`src/rtl/delay_sched_pkg.sv`:
```
// Shared types and helpers for the time-shared delay counter.
package delay_sched_pkg;

    typedef enum logic [1:0] {
        IDLE = 2'd0,
        RUN  = 2'd1,
        DONE = 2'd2
    } state_t;

    // Index width for n requesters. Stays at least 1 bit so that N_REQ=1-style
    // corner cases never produce a zero-width vector.
    function automatic int id_width(input int n);
        return (n < 2) ? 1 : $clog2(n);
    endfunction

endpackage

```
`src/rtl/delay_scheduler_if.sv`:
```
// Requester-side bundle: level requests with per-requester delays, grant/done back.
interface delay_scheduler_if
    import delay_sched_pkg::*;
#(
    parameter int N_REQ = 4,
    parameter int CNT_W = 16
);
    logic [N_REQ-1:0]           req;
    logic [N_REQ*CNT_W-1:0]     delay_cycles;
    logic [N_REQ-1:0]           grant;
    logic [N_REQ-1:0]           done;
    logic                       busy;
    logic [id_width(N_REQ)-1:0] active_id;

    modport master (
        output req, delay_cycles,
        input  grant, done, busy, active_id
    );

    modport slave (
        input  req, delay_cycles,
        output grant, done, busy, active_id
    );
endinterface

```
`src/rtl/delay_scheduler_rr_arbiter.sv`:
```
// Combinational round-robin pick: first set req at index >= ptr, wrapping.
module rr_arbiter
    import delay_sched_pkg::*;
#(
    parameter  int N_REQ = 4,
    localparam int IW    = id_width(N_REQ)
) (
    input  logic [N_REQ-1:0] req_i,
    input  logic [IW-1:0]    ptr_i,
    output logic [N_REQ-1:0] win_o,
    output logic [IW-1:0]    win_idx_o,
    output logic             vld_o
);

    always_comb begin
        logic          found;
        logic [IW-1:0] idx;
        found     = 1'b0;
        idx       = '0;
        win_idx_o = '0;
        for (int i = 0; i < N_REQ; i++) begin
            idx = IW'((int'(ptr_i) + i) % N_REQ);
            if (!found && req_i[idx]) begin
                found     = 1'b1;
                win_idx_o = idx;
            end
        end
        vld_o = found;
        win_o = found ? (N_REQ'(1) << win_idx_o) : '0;
    end

endmodule

```
`src/rtl/delay_scheduler.sv`:
```
// One shared down-counter handed out round-robin; owner gets a done pulse on expiry.
module delay_scheduler
    import delay_sched_pkg::*;
#(
    parameter int N_REQ = 4,
    parameter int CNT_W = 16
) (
    input  logic               clk,
    input  logic               rst,
    delay_scheduler_if.slave   bus
);

    localparam int IW = id_width(N_REQ);

    state_t             state_q, state_d;
    logic [IW-1:0]      owner_q, owner_d;
    logic [N_REQ-1:0]   own_oh_q, own_oh_d;
    logic [IW-1:0]      ptr_q, ptr_d;
    logic [CNT_W-1:0]   cnt_q, cnt_d;

    logic [N_REQ-1:0]   win;
    logic [IW-1:0]      win_idx;
    logic               win_vld;
    logic [CNT_W-1:0]   win_dly;
    logic [IW-1:0]      owner_nxt;

    rr_arbiter #(.N_REQ(N_REQ)) u_arb (
        .req_i     (bus.req),
        .ptr_i     (ptr_q),
        .win_o     (win),
        .win_idx_o (win_idx),
        .vld_o     (win_vld)
    );

    assign win_dly   = bus.delay_cycles[win_idx*CNT_W +: CNT_W];
    assign owner_nxt = (owner_q == IW'(N_REQ-1)) ? '0 : owner_q + 1'b1;

    always_ff @(posedge clk) begin
        if (rst) begin
            state_q  <= IDLE;
            owner_q  <= '0;
            own_oh_q <= '0;
            ptr_q    <= '0;
            cnt_q    <= '0;
        end else begin
            state_q  <= state_d;
            owner_q  <= owner_d;
            own_oh_q <= own_oh_d;
            ptr_q    <= ptr_d;
            cnt_q    <= cnt_d;
        end
    end

    always_comb begin
        state_d  = state_q;
        owner_d  = owner_q;
        own_oh_d = own_oh_q;
        ptr_d    = ptr_q;
        cnt_d    = cnt_q;
        case (state_q)
            IDLE: if (win_vld) begin
                state_d  = RUN;
                owner_d  = win_idx;
                own_oh_d = win;
                // A zero delay still costs one cycle, same as a delay of one.
                cnt_d    = (win_dly == '0) ? CNT_W'(1) : win_dly;
            end
            RUN: begin
                if (!bus.req[owner_q]) begin
                    state_d = IDLE;
                    cnt_d   = '0;
                    ptr_d   = owner_nxt;
                end else if (cnt_q > CNT_W'(1)) begin
                    cnt_d = cnt_q - 1'b1;
                end else begin
                    state_d = DONE;
                end
            end
            DONE: begin
                state_d = IDLE;
                ptr_d   = owner_nxt;
            end
            default: state_d = IDLE;
        endcase
    end

    // Outputs are pure functions of registered state, so done can only ever
    // appear alongside the owner's grant.
    always_comb begin
        bus.grant     = '0;
        bus.done      = '0;
        bus.busy      = 1'b0;
        bus.active_id = '0;
        if (state_q != IDLE) begin
            bus.grant     = own_oh_q;
            bus.busy      = 1'b1;
            bus.active_id = owner_q;
        end
        if (state_q == DONE) bus.done = own_oh_q;
    end

endmodule

```
`src/flat_wrapper.sv`:
```
// flat-port wrapper written by rule: the top's interface ports become plain ports
module delay_scheduler_flat import delay_sched_pkg::*;
#(
    parameter int N_REQ = 4,
    parameter int CNT_W = 16
)
  (clk, rst, bus_req, bus_delay_cycles, bus_grant, bus_done, bus_busy, bus_active_id);
  delay_scheduler_if #(.N_REQ(N_REQ), .CNT_W(CNT_W)) bus_i ();
  input  logic clk;
  input  logic rst;
  input wire logic [$bits(bus_i.req)-1:0] bus_req;
  input wire logic [$bits(bus_i.delay_cycles)-1:0] bus_delay_cycles;
  output wire logic [$bits(bus_i.grant)-1:0] bus_grant;
  output wire logic [$bits(bus_i.done)-1:0] bus_done;
  output wire logic [$bits(bus_i.busy)-1:0] bus_busy;
  output wire logic [$bits(bus_i.active_id)-1:0] bus_active_id;
  assign bus_i.req = bus_req;
  assign bus_i.delay_cycles = bus_delay_cycles;
  assign bus_grant = bus_i.grant;
  assign bus_done = bus_i.done;
  assign bus_busy = bus_i.busy;
  assign bus_active_id = bus_i.active_id;
  delay_scheduler #(.N_REQ(N_REQ), .CNT_W(CNT_W)) u_core (.clk(clk), .rst(rst), .bus(bus_i));
endmodule
```
`config.mk`:
```
export PLATFORM = asap7
export DESIGN_NAME = delay_scheduler_flat
export DESIGN_NICKNAME = d
export VERILOG_FILES = /design/src/rtl/delay_sched_pkg.sv /design/src/rtl/delay_scheduler_if.sv /design/src/rtl/delay_scheduler_rr_arbiter.sv /design/src/rtl/delay_scheduler.sv /design/src/flat_wrapper.sv
export SDC_FILE = /design/constraint.sdc
export NUM_CORES = 1
export LEC_CHECK = 0
export ABC_AREA = 1
export BUFFER_PORTS_ARGS = -buffer_cell BUFx2_ASAP7_75t_R
export CORE_ASPECT_RATIO = 0.9
export CORE_MARGIN = 3
export CORE_UTILIZATION = 30
export CORNER = BC
export DETAILED_ROUTE_END_ITERATION = 7
export GPL_TIMING_DRIVEN = 0
export PLACE_DENSITY = 0.49
export SLEW_MARGIN = 30
export SYNTH_ARGS = -nofsm -noshare
export SYNTH_HDL_FRONTEND = slang
export SYNTH_SLANG_ARGS = --single-unit
export TNS_END_PERCENT = 20
```
`constraint.sdc`:
```
# times in ps, capacitances in fF
create_clock -name clk -period 350 [get_ports clk]
set_input_delay 17.5 -clock clk [delete_from_list [all_inputs] [get_ports clk]]
set_output_delay 17.5 -clock clk [all_outputs]
set_load 1 [all_outputs]
```
`asap7_excerpts/config.mk`:
```
# Excerpt of asap7/config.mk
# The design's config.mk overrides what is set with ?=.
export DONT_USE_CELLS          = *x1p*_ASAP7* *xp*_ASAP7*
export DONT_USE_CELLS          += SDF* ICG*
export MIN_ROUTING_LAYER       ?= M2
export MIN_CLK_ROUTING_LAYER   ?= M4
export MAX_ROUTING_LAYER       ?= M7
```
`asap7_excerpts/tech.lef`:
```
# Excerpt of asap7/lef/asap7_tech_1x_201209.lef
LAYER M2
  TYPE ROUTING ;
  DIRECTION HORIZONTAL ;
  WIDTH 0.018 ;
  PITCH 0.045 0.036 ;
END M2
LAYER M3
  TYPE ROUTING ;
  DIRECTION VERTICAL ;
  PITCH 0.036 ;
  WIDTH 0.018 ;
END M3
LAYER M4
  TYPE ROUTING ;
  DIRECTION HORIZONTAL ;
  PITCH 0.048 ;
  WIDTH 0.024 ;
END M4
LAYER M5
  TYPE ROUTING ;
  DIRECTION VERTICAL ;
  PITCH 0.048 ;
  WIDTH 0.024 ;
END M5
LAYER M6
  TYPE ROUTING ;
  DIRECTION HORIZONTAL ;
  PITCH 0.064 ;
  WIDTH 0.032 ;
END M6
LAYER M7
  TYPE ROUTING ;
  DIRECTION VERTICAL ;
  PITCH 0.064 ;
  WIDTH 0.032 ;
  TYPE ROUTING ;
  DIRECTION VERTICAL ;
END M7
# Excerpt of asap7/lef/asap7sc7p5t_28_R_1x_220121a.lef
SITE asap7sc7p5t
  CLASS CORE ;
  SIZE 0.054 BY 0.270 ;
END asap7sc7p5t
```
`asap7_excerpts/setRC.tcl`:
```
# Excerpt of asap7/setRC.tcl
# Resistance in kohm and capacitance in fF, per um of wire. Final timing uses extracted values instead.
set_layer_rc -layer M2 -resistance 4.62311E-02 -capacitance 1.84542E-01
set_layer_rc -layer M3 -resistance 3.63251E-02 -capacitance 1.53955E-01
set_layer_rc -layer M4 -resistance 2.03083E-02 -capacitance 1.89434E-01
set_layer_rc -layer M5 -resistance 1.93005E-02 -capacitance 1.71593E-01
set_layer_rc -layer M6 -resistance 1.18619E-02 -capacitance 1.76146E-01
set_layer_rc -layer M7 -resistance 1.25311E-02 -capacitance 1.47030E-01
set_wire_rc -signal -resistance 3.23151E-02 -capacitance 1.73323E-01
set_wire_rc -clock -resistance 5.13971E-02 -capacitance 1.44549E-01
```
`asap7_excerpts/cells.lib`:
```
/* Excerpt of the cell library that the flow read, with its values unchanged. Cells: for some kinds
   of gate, the type with the most instances after synthesis (run 1). Some cells of the worst setup
   path after layout (run 1) are included. Some of that path's arcs have their delay table, with
   only the index points near the path's slews and loads. The other tables are samples, cut to their
   first index points. Units and nominal conditions, the same in each file, are given once.
   Everything else is left out. */
/* asap7/lib/NLDM/asap7sc7p5t_AO_RVT_FF_nldm_211120.lib.gz */
library (asap7sc7p5t_AO_RVT_FF_nldm_211120) {
  delay_model : table_lookup;
  capacitive_load_unit (1,ff);
  leakage_power_unit : "1pW";
  time_unit : "1ps";
  voltage_unit : "1V";
  nom_temperature : 0;
  nom_voltage : 0.77;
  operating_conditions (PVT_0P77V_0C) {
    process : 1;
    temperature : 0;
    voltage : 0.77;
  }
  cell (AOI21x1_ASAP7_75t_R) {
    area : 0.11664;
    leakage_power () {
      value : 80.7926;
    }
    pin (Y) {
      direction : output;
      function : "(!A1 * !B) + (!A2 * !B)";
      max_capacitance : 23.04;
    }
    pin (A1) {
      direction : input;
      capacitance : 1.23979;
      rise_capacitance : 1.22328;
      fall_capacitance : 1.23979;
    }
    pin (A2) {
      direction : input;
      capacitance : 1.08977;
      rise_capacitance : 1.08884;
      fall_capacitance : 1.08977;
    }
    pin (B) {
      direction : input;
      capacitance : 1.24162;
      rise_capacitance : 1.24162;
      fall_capacitance : 1.23913;
    }
  }
}
/* asap7/lib/NLDM/asap7sc7p5t_INVBUF_RVT_FF_nldm_220122.lib.gz */
library (asap7sc7p5t_INVBUF_RVT_FF_nldm_211120) {
  lu_table_template (delay_template_7x7_x1) {
    variable_1 : input_net_transition;
    variable_2 : total_output_net_capacitance;
  }
  cell (BUFx6f_ASAP7_75t_R) {
    area : 0.1458;
    pin (Y) {
      direction : output;
      function : "A";
      max_capacitance : 184.32;
      timing () {
        related_pin : "A";
        timing_sense : positive_unate;
        timing_type : combinational;
        cell_fall (delay_template_7x7_x1) {
          index_1 ("5, 10");
          index_2 ("11.52, 23.04, 46.08");
          values ( \
            "16.0337, 20.8956, 30.1405", \
            "17.745, 22.5971, 31.841" \
          );
        }
      }
    }
    pin (A) {
      direction : input;
      capacitance : 1.33316;
      rise_capacitance : 1.33316;
      fall_capacitance : 1.32962;
    }
  }
}
/* asap7/lib/NLDM/asap7sc7p5t_OA_RVT_FF_nldm_211120.lib.gz */
library (asap7sc7p5t_OA_RVT_FF_nldm_211120) {
  lu_table_template (delay_template_7x7_x1) {
    variable_1 : input_net_transition;
    variable_2 : total_output_net_capacitance;
  }
  power_lut_template (power_template_7x7_x1) {
    variable_1 : input_transition_time;
    variable_2 : total_output_net_capacitance;
  }
  cell (OAI21x1_ASAP7_75t_R) {
    area : 0.11664;
    leakage_power () {
      value : 91.5746;
    }
    pin (Y) {
      direction : output;
      function : "(!A1 * !A2) + (!B)";
      max_capacitance : 46.08;
      timing () {
        related_pin : "A2";
        timing_sense : negative_unate;
        timing_type : combinational;
        cell_rise (delay_template_7x7_x1) {
          index_1 ("10, 20, 40");
          index_2 ("0.72, 1.44");
          values ( \
            "8.79694, 10.7015", \
            "10.6223, 12.7978", \
            "13.2696, 15.9262" \
          );
        }
      }
      internal_power () {
        related_pin : "B";
        when : "(!A1 * A2)";
        rise_power (power_template_7x7_x1) {
          index_1 ("5, 10, 20");
          index_2 ("0.72, 1.44, 2.88");
          values ( \
            "0.448331, 0.457, 0.469057", \
            "0.437945, 0.443176, 0.454229", \
            "0.438069, 0.442039, 0.446175" \
          );
        }
      }
    }
    pin (A1) {
      direction : input;
      capacitance : 1.23921;
      rise_capacitance : 1.23921;
      fall_capacitance : 1.22492;
    }
    pin (A2) {
      direction : input;
      capacitance : 1.07892;
      rise_capacitance : 1.07761;
      fall_capacitance : 1.07892;
    }
    pin (B) {
      direction : input;
      capacitance : 1.37889;
      rise_capacitance : 1.37827;
      fall_capacitance : 1.37889;
    }
  }
}
/* asap7/lib/NLDM/asap7sc7p5t_SIMPLE_RVT_FF_nldm_211120.lib.gz */
library (asap7sc7p5t_SIMPLE_RVT_FF_nldm_250407) {
  lu_table_template (delay_template_7x7) {
    variable_1 : input_net_transition;
    variable_2 : total_output_net_capacitance;
  }
  cell (NAND2x1_ASAP7_75t_R) {
    area : 0.08748;
    pin (Y) {
      direction : output;
      function : "(!A) + (!B)";
      max_capacitance : 46.08;
      timing () {
        related_pin : "A";
        timing_sense : negative_unate;
        timing_type : combinational;
        cell_rise (delay_template_7x7) {
          index_1 ("5, 10, 20");
          index_2 ("0.72, 1.44, 2.88, 5.76");
          values ( \
            "7.75494, 9.7572, 13.6493, 21.2951", \
            "9.39398, 11.4082, 15.3268, 23.0008", \
            "12.2943, 14.6909, 18.764, 26.4519" \
          );
        }
      }
    }
    pin (A) {
      direction : input;
      capacitance : 1.07898;
      rise_capacitance : 1.07898;
      fall_capacitance : 1.04531;
    }
    pin (B) {
      direction : input;
      capacitance : 1.08055;
      rise_capacitance : 1.07894;
      fall_capacitance : 1.08055;
    }
  }
  cell (NOR2x1_ASAP7_75t_R) {
    area : 0.08748;
    cell_leakage_power : 45.8729;
    leakage_power () {
      value : 45.8729;
    }
    pin (Y) {
      direction : output;
      function : "(!A * !B)";
      max_capacitance : 46.08;
      timing () {
        related_pin : "B";
        timing_sense : negative_unate;
        timing_type : combinational;
        cell_fall (delay_template_7x7) {
          index_1 ("20, 40");
          index_2 ("1.44, 2.88");
          values ( \
            "11.4265, 15.6103", \
            "14.5169, 20.0074" \
          );
        }
      }
    }
    pin (A) {
      direction : input;
      capacitance : 1.08944;
      rise_capacitance : 1.05275;
      fall_capacitance : 1.08944;
    }
    pin (B) {
      direction : input;
      capacitance : 1.10419;
      rise_capacitance : 1.10419;
      fall_capacitance : 1.10223;
    }
  }
}
```
== Word-level counts from Yosys, hierarchy flattened ==
Index checks and enable logic that the tools add are counted.
Storage, ports and cells
  input port bits: 70
  flip-flop bits (word level): 26
Operators by class
  add/subtract/negate cells: 5
  reductions and logical operators: 15
  shift operators: 2
  muxes and demuxes: 34
  magnitude comparators: 6
  eq/ne operators: 7
Operators with widths (count)
  2-to-1 mux 16 bit: 4
  indexed part select 64 x 7 -> 16 bit: 1
  one-hot mux 16 bit (2 select lines): 1
  2-to-1 mux 2 bit: 10
  > comparator 16 x 1 -> 1 bit (second input constant): 1
  zero test 16 bit: 1
  subtractor 16 x 1 -> 16 bit (second input constant): 1
  less-than comparator 2 x 3 -> 1 bit (second input constant): 5
  binary-select mux 1 bit (select 2 bit): 5
  2-to-1 mux 1 bit: 10
  2-to-1 mux 4 bit: 2
  one-hot mux 2 bit (2 select lines): 2
  != test 3 bit (second input constant): 2
  AND reduction 2 bit: 3
  nonzero test 2 bit: 3
  adder 2 x 1 -> 2 bit (second input constant): 2
  adder 2 bit (second input constant): 2
  equality test 2 bit (second input constant): 2
  != test 2 bit (second input constant): 2
  << shifter 1 x 2 -> 4 bit (first input constant): 1
  logical AND 1 bit: 3
  zero test 1 bit: 3
  AND reduction 3 bit: 1
  equality test 2 x 1 -> 1 bit (second input constant): 1
  zero test 2 bit: 1

== Longest topological paths before layout ==
Gate-level depths: netlist (run 1).
  depth in word-level cells: 17
  gate-level depth with buffers: 20
  mapped depth without buffers: 17

== Modules after synthesis ==
A second synthesis (run 1) with hierarchy kept.
Unflattened totals
  cell total of the unflattened synthesis: 417
  area, all modules: 45.577 um^2
Modules (own cells, without submodules)
  delay_scheduler: area an instance 39.264 um^2, cells each 358, instances 1
  rr_arbiter: area an instance 6.313 um^2, cells each 59, instances 1

== Worst setup path before layout (run 1) ==
No wires, ideal clock.
  kind: reg2reg
  start: reg u_core.ptr_q[0]
  end: reg u_core.cnt_q[0]
  arrival: 273.7 ps
  setup slack: 61.0 ps
  clock period less this slack: 289.0 ps
  required time: 334.7 ps
  cell stages (with the launch flop): 20
  path buffers: 3
  cells stage by stage: DFFHQNx1 > BUFx6f > INVx2 > BUFx6f > NAND2x1 > NAND2x1 > NAND2x1 > NOR2x1 > NAND2x1 > AOI21x1 > BUFx4f > OAI21x1 > AOI21x1 > NOR2x1 > NAND2x1 > NOR2x1 > NAND2x1 > OAI21x1 > NAND2x1 > AOI21x1
On the way
  longest elaborated chain between the ends: 17
  elaborated cells on any way between the ends: 32
RTL lines
  start: declaration: RTL line delay_scheduler.sv:18  | logic [IW-1:0] ptr_q, ptr_d;
  start signal: assignment: RTL line delay_scheduler.sv:49  | ptr_q <= ptr_d;
  branches (longest 17 deep; another with adder 2 x 1 -> 2 bit)
  end signal: assignment: RTL line delay_scheduler.sv:50  | cnt_q <= cnt_d;
  end: declaration: RTL line delay_scheduler.sv:19  | logic [CNT_W-1:0] cnt_q, cnt_d;
Parallel ways; which one is timed is not known. The select of a mux whose other input is x is not followed.
A chain may end at the register's enable or synchronous reset.

== Worst setup path after layout (run 1) ==
Ends and elaborated chain as after synthesis.

== The excerpt's cells in the synthesized netlist (run 1) ==
Cells by type
  OAI21x1: count 61, area 7.115 um^2
  NOR2x1: count 53, area 4.636 um^2
  AOI21x1: count 48, area 5.599 um^2
  NAND2x1: count 46, area 4.024 um^2
  BUFx6f: count 3, area 0.437 um^2
  other types (25): count 199, area 25.588 um^2
  total: count 410, area 47.400 um^2

== Worst setup path after layout (run 1), arc by arc ==
With extracted wires. A load is pins plus wire; the timer also models wire resistance, so a delay can differ from the table's value at that load.
Launch
  kind: reg2reg
  clock arrival at the launching flip-flop: 40.9 ps
Arcs
  DFFHQNx1: timing arc CLK->QN, edges rise->rise, input wire delay 0.0 ps, input transition 20.3 ps, fanout 1, output load 1.40 fF, arc delay 41.0 ps
  BUFx6f: timing arc A->Y, edges rise->rise, input wire delay 0.1 ps, input transition 17.0 ps, fanout 5, output load 6.78 fF, arc delay 16.2 ps
  INVx2: timing arc A->Y, edges rise->fall, input wire delay 1.4 ps, input transition 11.7 ps, fanout 2, output load 2.48 fF, arc delay 7.3 ps
  BUFx6f: timing arc A->Y, edges fall->fall, input wire delay 0.2 ps, input transition 9.2 ps, fanout 10, output load 14.75 fF, arc delay 17.6 ps
  NAND2x1: timing arc A->Y, edges fall->rise, input wire delay 0.8 ps, input transition 17.9 ps, fanout 1, output load 1.13 fF, arc delay 13.0 ps
  NAND2x1: timing arc B->Y, edges rise->fall, input wire delay 0.1 ps, input transition 14.0 ps, fanout 2, output load 2.03 fF, arc delay 10.1 ps
  NAND2x1: timing arc A->Y, edges fall->rise, input wire delay 0.2 ps, input transition 13.8 ps, fanout 3, output load 4.07 fF, arc delay 19.6 ps
  NOR2x1: timing arc B->Y, edges rise->fall, input wire delay 0.4 ps, input transition 30.3 ps, fanout 2, output load 2.29 fF, arc delay 15.8 ps
  NAND2x1: timing arc B->Y, edges fall->rise, input wire delay 0.1 ps, input transition 19.0 ps, fanout 2, output load 2.32 fF, arc delay 15.1 ps
  AOI21x1: timing arc A2->Y, edges rise->fall, input wire delay 0.2 ps, input transition 21.0 ps, fanout 6, output load 7.77 fF, arc delay 22.9 ps
  BUFx4f: timing arc A->Y, edges fall->fall, input wire delay 1.3 ps, input transition 41.3 ps, fanout 10, output load 12.56 fF, arc delay 28.8 ps
  OAI21x1: timing arc A2->Y, edges fall->rise, input wire delay 0.7 ps, input transition 20.9 ps, fanout 1, output load 1.37 fF, arc delay 12.7 ps
  AOI21x1: timing arc A2->Y, edges rise->fall, input wire delay 0.2 ps, input transition 18.4 ps, fanout 1, output load 1.23 fF, arc delay 9.3 ps
  NOR2x1: timing arc A->Y, edges fall->rise, input wire delay 0.1 ps, input transition 12.7 ps, fanout 2, output load 3.09 fF, arc delay 14.7 ps
  NAND2x1: timing arc B->Y, edges rise->fall, input wire delay 0.5 ps, input transition 22.6 ps, fanout 1, output load 1.15 fF, arc delay 9.2 ps
  NOR2x1: timing arc A->Y, edges fall->rise, input wire delay 0.1 ps, input transition 11.8 ps, fanout 1, output load 1.17 fF, arc delay 9.6 ps
  NAND2x1: timing arc B->Y, edges rise->fall, input wire delay 0.1 ps, input transition 11.3 ps, fanout 1, output load 1.33 fF, arc delay 7.9 ps
  OAI21x1: timing arc A2->Y, edges fall->rise, input wire delay 0.2 ps, input transition 10.0 ps, fanout 1, output load 1.19 fF, arc delay 10.0 ps
  NAND2x1: timing arc B->Y, edges rise->fall, input wire delay 0.1 ps, input transition 13.3 ps, fanout 1, output load 1.65 fF, arc delay 9.1 ps
  AOI21x1: timing arc A2->Y, edges fall->rise, input wire delay 0.3 ps, input transition 14.4 ps, fanout 1, output load 0.69 fF, arc delay 9.5 ps
At the end point
  arrival: 347.7 ps
  required time: 385.1 ps
  setup slack: 37.4 ps

==> flow_summary.json, run 1 <==
{
  "worstSetupPathType": "reg2reg",
  "cts_setup_buffers": 0,
  "seq_area_um2": 7.58,
  "overflow": 0,
  "p_per_area_nw_per_um2": 28900,
  "wl_m2_um": 564,
  "synth_cells": 410,
  "initial_core_util": 0.310,
  "critPathTopFamily": "simple AND/OR/NAND/NOR gates",
  "syn_avg_cell_area_um2": 0.116,
  "num_io_pins": 81,
  "setup_tns_ps": 0,
  "cts.sinks": 26,
  "crit_path_start_kind": "flip-flop",
  "num_vias": 3834,
  "finClkSkew_ps": 2.65,
  "p_leak_nw": 33.8,
  "cts_tree": "done",
  "core_area_um2": 153,
  "cp_data_arrival_time_ps": 348,
  "rsz0062_at_grt": "false",
  "synth_nets": 480,
  "cp.required_ps": 385,
  "die_y_um": 17.9,
  "num-nets-final": 567,
  "grt_pass1_wl_um": 2030,
  "hp-class": "in2reg",
  "die_x_um": 19.2,
  "dr.first_iter.drc_count": 77,
  "path_cells": "BUFx6f, INVx2, BUFx6f, NAND2x1, NAND2x1, NAND2x1, NOR2x1, NAND2x1, AOI21x1, BUFx4f, OAI21x1, AOI21x1, NOR2x1, NAND2x1, NOR2x1, NAND2x1, OAI21x1, NAND2x1, AOI21x1",
  "syn_area_um2": 47.4,
  "rows": 43,
  "area_growth_pct": 18.5,
  "ys_ff_latch": 26,
  "synth_flop_cell": "DFFHQNx1",
  "place_inst": 576,
  "cp_max_fo": 10,
  "num_antenna_cells": 0,
  "ys_types": 30,
  "htree_levels": 1,
  "timing.fmax_ghz": 3.20,
  "track_usage": 0.0463,
  "setup_viol": 0,
  "ir_worst_vdd_mv": 5.95,
  "wl_m3_um": 494,
  "slowest_delay_ps": 41,
  "yosys_warnings": 1,
  "via_per_inst": 6.60,
  "drive_gt1_frac": 0.358,
  "route.m4.wl_um": 172,
  "fin_crit_sh": 0.893,
  "root_buffer": "BUFx4",
  "ant_nets": 0,
  "final_cell_mix": "BUFx2 (90), OAI21x1 (61), NOR2x1 (53), AOI21x1 (48), NAND2x1 (46)",
  "hold_violations": 0,
  "drt_wl_total_um": 1320,
  "multiInputGateArea_um2": 35.5,
  "ys_seq_area_frac": 0.160,
  "slowest_stage": "DFFHQNx1",
  "dp_hpwl_um": 1140,
  "async_flop_share": 0,
  "cp-end-kind": "flip-flop",
  "nFillCells": 780,
  "status": "finished clean",
  "clockBufferDepth": 2,
  "maxSlewHeadroom": 0.777,
  "grt_pass1_vias": 3756,
  "clock_latency_ps": 42,
  "gp_congestion": 0.536,
  "dr.pass1.iters": 4,
  "slew_violations": 0,
  "clk_pin_slew_ps": 20,
  "io_buffer_count": 80,
  "ctsHoldBuffers": 2,
  "stdcell_count": 581,
  "numCtsBuffers": 3,
  "cp.buffers_inverters": 4,
  "design.die.area_um2": 345,
  "maxCapViolCount": 0,
  "drc_errors": 0,
  "layout_min_cycle_time_ps": 313,
  "wl_per_cell_um": 2.28,
  "cts_resized": 0,
  "final_common_cell": "BUFx2",
  "tightest_slew_ps": 71.3,
  "grt_max_degree": 14,
  "crit_top_cell": "NAND2x1"
}
[kinds of logic (layout without fill, tap and decap cells)]
| kind of cell | after synthesis | count (layout) | share of synthesized area |
|---|---|---|---|
| AND/OR/NAND/NOR | 136 | 136 | 0.273 |
| flip-flops | 26 | 26 | 0.160 |
| AO/OA/AOI/OAI | 174 | 174 | 0.432 |
| buffers and inverters | 61 | 146 | 0.0920 |
| XOR/XNOR | 13 | 13 | 0.0440 |
[state kept, by name, summed over array words and instances (netlist names)]
signal	cells
u_core.cnt_q	16
u_core.own_oh_q	4
u_core.owner_q	2
u_core.ptr_q	2
u_core.state_q	2
[per-stage QoR]
| stage | power (mW) | hold WS, ps | instance area [µm²] | setup WS (ps) | utilization |
|---|---|---|---|---|---|
| 2_1_floorplan | 1.43 | 14.2 | 47.4 | 61.0 | - |
| 3_3_place_gp | 1.57 | 34.4 | 55.7 | 34.4 | 0.364 |
| 3_5_place_dp | 1.58 | 34.0 | 55.7 | 33.0 | 0.364 |
| 4_1_cts | 1.63 | 5.42 | 56.2 | 36.1 | 0.367 |
| 5_1_grt | 1.70 | 6.60 | 56.2 | 16.8 | 0.367 |
| 6_report | 1.62 | 6.39 | 56.2 | 37.4 | 0.367 |
[Yosys cell counts, drive strengths merged, types with 2 or more instances]
cell,n,area (µm²)
OAI21,61,7.12
NOR2,57,5.22
NAND2,51,4.75
AOI21,48,5.60
INV,39,1.79
OA21,31,3.16
DFFHQN,26,7.58
BUF,22,2.57
AO21,16,1.40
AND3,12,1.05
AOI221,12,2.45
XOR2,10,1.60
AND2,7,0.612
OA211,4,0.467
AND4,3,0.306
XNOR2,3,0.481
AO22,2,0.262
NAND3,2,0.452
NOR3,2,0.321
[area by class of cell]
| type | count | area share |
|---|---|---|
| Buffer | 22 | 0.0457 |
| Timing Repair Buffer | 82 | 0.106 |
| Multi-Input combinational cell | 323 | 0.631 |
| Sequential cell | 26 | 0.135 |
| Clock buffer | 3 | 0.00545 |
| Inverter | 39 | 0.0319 |
| Tap cell | 86 | 0.0446 |
[worst paths after layout]
kind                    from               to  slack (ps)  cells past startpoint
max          u_core.ptr_q[0]  u_core.cnt_q[0]          37                     19
min                      rst  u_core.cnt_q[0]           6                      4
min reg2reg  u_core.cnt_q[2]  u_core.cnt_q[2]          46                      1
max reg2reg  u_core.ptr_q[0]  u_core.cnt_q[0]          37                     19
[power breakdown]
| part | total (mW) | switching (mW) | internal [mW] | leakage, nW |
|---|---|---|---|---|
| clock network | 0.0568 | 0.0358 | 0.0209 | 0.228 |
| logic | 1.34 | 0.775 | 0.561 | 29.4 |
| registers | 0.229 | 0.0454 | 0.184 | 4.20 |
| total | 1.62 | 0.856 | 0.765 | 33.8 |
[tightest hold or removal path: cells and delay by family]
kind            cells  cell delay (ps)
buf+inv             2               25
compound gates      2               18
[layer usage]
layer | vias up | global-route usage | share of wire
M1 | 1567 | - | -
M2 | 2033 | 0.110 | 0.43
M3 | 195 | 0.0713 | 0.37
M4 | 39 | 0.0286 | 0.13
M5 | 0 | 0.0196 | 0.068
M6 | 0 | 0 | 0
M7 | - | 0 | 0
No activity file was read; power rests on OpenSTA's default activity.
==> run 2: changes to the inputs <==
--- a/config.mk
+++ b/config.mk
@@ -9,11 +9,11 @@
 export BUFFER_PORTS_ARGS = -buffer_cell BUFx2_ASAP7_75t_R
 export CORE_ASPECT_RATIO = 0.9
 export CORE_MARGIN = 3
-export CORE_UTILIZATION = 30
+export CORE_UTILIZATION = 42
 export CORNER = BC
 export DETAILED_ROUTE_END_ITERATION = 7
 export GPL_TIMING_DRIVEN = 0
-export PLACE_DENSITY = 0.49
+export PLACE_DENSITY = 0.63
 export SLEW_MARGIN = 30
 export SYNTH_ARGS = -nofsm -noshare
 export SYNTH_HDL_FRONTEND = slang
==> run 2 against run 1 <==
Cell area is 0.86% lower; sequential power hardly changed; clock-buffer cell count stayed put; via count is 1.5% lower; worst setup slack better by 0.90 ps; cell count is 2.6% lower; maximum frequency is 0.29% higher; global-route usage is 0.60 points higher; routed wire length is 7.7% lower; sequential cell count stayed put; worst hold slack worse by 6.2 ps; critical endpoint unchanged; largest power group unchanged.
==> flow_summary.json, run 2 (synthesized netlist as in run 1, its figures left out) <==
{
  "num_vias": 3777,
  "cts_resized": 0,
  "wl_per_cell_um": 2.16,
  "maxSlewHeadroom": 0.784,
  "clockBufferDepth": 2,
  "cp-end-kind": "flip-flop",
  "ctsHoldBuffers": 1,
  "initial_core_util": 0.438,
  "io_buffer_count": 80,
  "layout_min_cycle_time_ps": 312,
  "p_leak_nw": 33.8,
  "seq_area_um2": 7.58,
  "rsz0062_at_grt": "false",
  "worstSetupPathType": "reg2reg",
  "cp_max_fo": 10,
  "largest_registers": "u_core.cnt_q: 16 flops, u_core.own_oh_q: 4 flops",
  "cp_data_arrival_time_ps": 345,
  "top_register": "u_core.cnt_q",
  "stdcell_count": 566,
  "dr.first_iter.drc_count": 50,
  "utilization": 0.515,
  "setup_viol": 0,
  "place_inst": 562,
  "maxCapViolCount": 0,
  "hp-class": "in2reg",
  "ant_nets": 0,
  "num-nets-final": 566,
  "via_per_inst": 6.67,
  "rows": 36,
  "fin_area_um2": 55.7,
  "timing.fmax_ghz": 3.21,
  "hold_ws_ps": 0.220,
  "placed_area_um2": 55.3,
  "reg2reg_slack_ps": 38,
  "slew_violations": 0,
  "power_mw": 1.62,
  "largest_reg_flops": 16,
  "nFillCells": 597,
  "track_usage": 0.0523,
  "design.die.area_um2": 277,
  "setup_ws_ps": 38.2,
  "cp.required_ps": 384,
  "num_antenna_cells": 0,
  "htree_levels": 1,
  "drc_errors": 0,
  "tightest_slew_ps": 69.1,
  "drt_wl_total_um": 1220,
  "die_x_um": 17.2,
  "p_per_area_nw_per_um2": 29000,
  "overflow": 0,
  "drive_gt1_frac": 0.356,
  "dr.pass1.iters": 2,
  "status": "finished clean",
  "grt_pass1_vias": 3709,
  "fin_crit_sh": 0.891,
  "cts.sinks": 26,
  "num_io_pins": 81,
  "clock_latency_ps": 41,
  "root_buffer": "BUFx4",
  "multiInputGateArea_um2": 35.5,
  "area_growth_pct": 17.5,
  "numCtsBuffers": 3,
  "ir_worst_vdd_mv": 8.23,
  "final_cell_mix": "BUFx2 (89), OAI21x1 (61), NOR2x1 (53), AOI21x1 (48), NAND2x1 (46)",
  "grt_max_degree": 14,
  "die_y_um": 16.1,
  "crit_path_start_kind": "flip-flop",
  "gp_congestion": 0.538,
  "hold_violations": 0,
  "post-place-ws_ps": 39.0,
  "core_area_um2": 108,
  "grt_pass1_wl_um": 1920,
  "setup_tns_ps": 0,
  "cts_setup_buffers": 0,
  "dp_hpwl_um": 1060,
  "cts_tree": "done",
  "final_common_cell": "BUFx2",
  "finClkSkew_ps": 2.07,
  "clk_pin_slew_ps": 20
}
-- run 2: final cells by class --
cell class | instances | share of cell area
plain buffers | 22 | 0.0461
repair buffers | 81 | 0.106
inverters | 39 | 0.0322
clock buffers | 3 | 0.00550
well taps | 72 | 0.0377
flip-flops and latches | 26 | 0.136
multi-input cells | 323 | 0.636
-- run 2: path summary, 6_finish.rpt --
kind,depth (start not counted),to,from
worst max register to register,18,u_core.cnt_q[0],u_core.ptr_q[0]
worst min-delay path,3,u_core.cnt_q[6],rst
worst max-delay path,18,u_core.cnt_q[0],u_core.ptr_q[0]
worst min register to register,1,u_core.cnt_q[7],u_core.cnt_q[7]
-- run 2: where the power goes --
part	switching [mW]	internal (mW)
clock network	0.0338	0.0209
logic	0.772	0.560
registers	0.0449	0.184
-- run 2: layer usage --
metal  routed length (µm)  part of all wire  global-route usage  vias up
M1                      -                 -                   -     1565
M2                    454              0.37               0.109     1991
M3                    501              0.41              0.0893      177
M4                    191              0.16              0.0389       44
M5                     73             0.060              0.0210        0
M6                      0                 0                   0        0
M7                      0                 0                   0        -
-- run 2: worst max-delay path, stage by stage, from the launching register on --
cell	delay (ps)
DFFHQNx1	40
BUFx6f	17
INVx2	8
BUFx6f	18
NAND2x1	12
NAND2x1	14
NOR2x1	17
AOI21x1	15
NOR3x1	26
BUFx3	33
OAI21x1	16
AOI21x1	11
NOR2x1	13
NAND2x1	9
NOR2x1	10
NAND2x1	8
OAI21x1	10
NAND2x1	8
AOI21x1	9
==> run 3: changes to the inputs <==
--- a/config.mk
+++ b/config.mk
@@ -9,11 +9,11 @@
 export BUFFER_PORTS_ARGS = -buffer_cell BUFx2_ASAP7_75t_R
 export CORE_ASPECT_RATIO = 0.9
 export CORE_MARGIN = 3
-export CORE_UTILIZATION = 42
+export CORE_UTILIZATION = 55
 export CORNER = BC
 export DETAILED_ROUTE_END_ITERATION = 7
 export GPL_TIMING_DRIVEN = 0
-export PLACE_DENSITY = 0.63
+export PLACE_DENSITY = 0.79
 export SLEW_MARGIN = 30
 export SYNTH_ARGS = -nofsm -noshare
 export SYNTH_HDL_FRONTEND = slang
==> run 3 against run 2 <==
Via count is 2.3% higher; clock-buffer cell count up 1; die area is 15% lower; routed wire length down 4.3%; cell count decreased by 1.6%; clock power barely moved; worst setup slack worse by 1.6 ps; largest cell class unchanged; largest power group unchanged.
==> flow_summary.json, run 3 (synthesized netlist as in run 1, its figures left out) <==
{
  "core_area_um2": 81.4,
  "dr.pass1.iters": 2,
  "hold_ws_ps": 2.85,
  "hold_violations": 0,
  "drc_errors": 0,
  "layout_min_cycle_time_ps": 313,
  "cp_data_arrival_time_ps": 343,
  "p_per_area_nw_per_um2": 29100,
  "wl_per_cell_um": 2.10,
  "dr.first_iter.drc_count": 49,
  "p_leak_nw": 33.8,
  "final_common_cell": "BUFx2",
  "root_buffer": "BUFx2",
  "maxSlewHeadroom": 0.791,
  "io_buffer_count": 80,
  "rows": 31,
  "cts_resized": 0,
  "top_register": "u_core.cnt_q",
  "final_cell_mix": "BUFx2 (92), OAI21x1 (61), NOR2x1 (53), AOI21x1 (48), NAND2x1 (46)",
  "overflow": 0,
  "largest_reg_flops": 16,
  "numCtsBuffers": 3,
  "cp.required_ps": 380,
  "grt_pass1_wl_um": 1860,
  "drive_gt1_frac": 0.358,
  "num_antenna_cells": 0,
  "worstSetupPathType": "reg2reg",
  "clk_pin_slew_ps": 34,
  "maxCapViolCount": 0,
  "timing.fmax_ghz": 3.19,
  "cp-end-kind": "flip-flop",
  "die_y_um": 14.8,
  "ir_worst_vdd_mv": 7.74,
  "dp_hpwl_um": 1010,
  "clockBufferDepth": 2,
  "gp_congestion": 0.552,
  "fin_crit_sh": 0.895,
  "status": "finished clean",
  "power_mw": 1.61,
  "clock_latency_ps": 39,
  "via_per_inst": 6.93,
  "crit_path_start_kind": "flip-flop",
  "area_growth_pct": 17.0,
  "hp-class": "in2reg",
  "finClkSkew_ps": 3.53,
  "initial_core_util": 0.583,
  "cp_max_fo": 10,
  "setup_viol": 0,
  "die_x_um": 15.8,
  "num_io_pins": 81,
  "slew_violations": 0,
  "grt_pass1_vias": 3822,
  "track_usage": 0.0610,
  "ant_nets": 0,
  "tightest_slew_ps": 67.0,
  "largest_registers": "u_core.cnt_q: 16 flops, u_core.own_oh_q: 4 flops",
  "design.die.area_um2": 234,
  "wl_m3_um": 501,
  "grt_max_degree": 15,
  "cts.sinks": 26,
  "drt_wl_total_um": 1170,
  "htree_levels": 1,
  "wl_m2_um": 379,
  "num_vias": 3862,
  "route.m4.wl_um": 185,
  "cts_tree": "done",
  "num-nets-final": 566,
  "setup_tns_ps": 0,
  "rsz0062_at_grt": "false"
}
-- run 3: cell count changes in the layout (fill, tap and decap cells not counted) --
cell    before  now
BUFx4f       2    3
BUFx2       89   92
BUFx4        3    0
-- run 3: layer usage --
metal / GRT usage / part of all wire / vias to the layer above
M7: 0 / 0 / -
M3: 0.109 / 0.43 / 224
M2: 0.119 / 0.32 / 1996
M5: 0.0323 / 0.087 / 4
M1: - / - / 1566
M4: 0.0413 / 0.16 / 72
M6: 0 / 0 / 0
-- run 3: stage by stage --
step / utilization / cell area [µm²] / setup WS (ps) / std cells
finish: 0.682 / 55.4 / 36.7 / 557
global placement: 0.677 / 55.0 / 41.2 / 552
detailed placement: 0.677 / 55.0 / 41.1 / 552
CTS: 0.682 / 55.4 / 38.4 / 557
floorplan: - / 47.4 / 61.0 / 410
global route: 0.682 / 55.4 / 24.3 / 557
-- run 3: final timing paths --
path / startpoint / endpoint / slack (ps) / cells after the start
max: u_core.ptr_q[0] / u_core.cnt_q[0] / 37 / 19
min: rst / u_core.cnt_q[7] / 3 / 3
max reg2reg: u_core.ptr_q[0] / u_core.cnt_q[0] / 37 / 19
min reg2reg: u_core.cnt_q[2] / u_core.cnt_q[2] / 48 / 1
-- run 3: report_power, final --
part / switching, mW / total [mW] / leakage [nW] / internal, mW
Clock: 0.0363 / 0.0549 / 0.217 / 0.0187
Combinational: 0.767 / 1.33 / 29.3 / 0.560
Sequential: 0.0453 / 0.229 / 4.20 / 0.184
-- run 3: cell type report --
type / instances / area, µm²
multi-input cells: 323 / 35.5
fillers: 472 / 25.9
flip-flops and latches: 26 / 7.58
repair buffers: 81 / 5.90
plain buffers: 22 / 2.57
well taps: 62 / 1.81
inverters: 39 / 1.79
clock buffers: 4 / 0.335
-- run 3: worst max-delay path, stage by stage, from the launching register on --
cell,delay [ps]
DFFHQNx1,44
BUFx6f,17
INVx2,7
BUFx6f,18
NAND2x1,13
NAND2x1,10
NAND2x1,19
NOR2x1,16
NAND2x1,15
AOI21x1,22
BUFx4f,28
OAI21x1,12
AOI21x1,9
NOR2x1,15
NAND2x1,9
NOR2x1,10
NAND2x1,7
OAI21x1,10
NAND2x1,8
AOI21x1,9
-- run 3: timing repair --
action	in CTS	in global routing
endpoints found under the hold margin	3	0
setup buffers	0	0
hold buffers	1	0
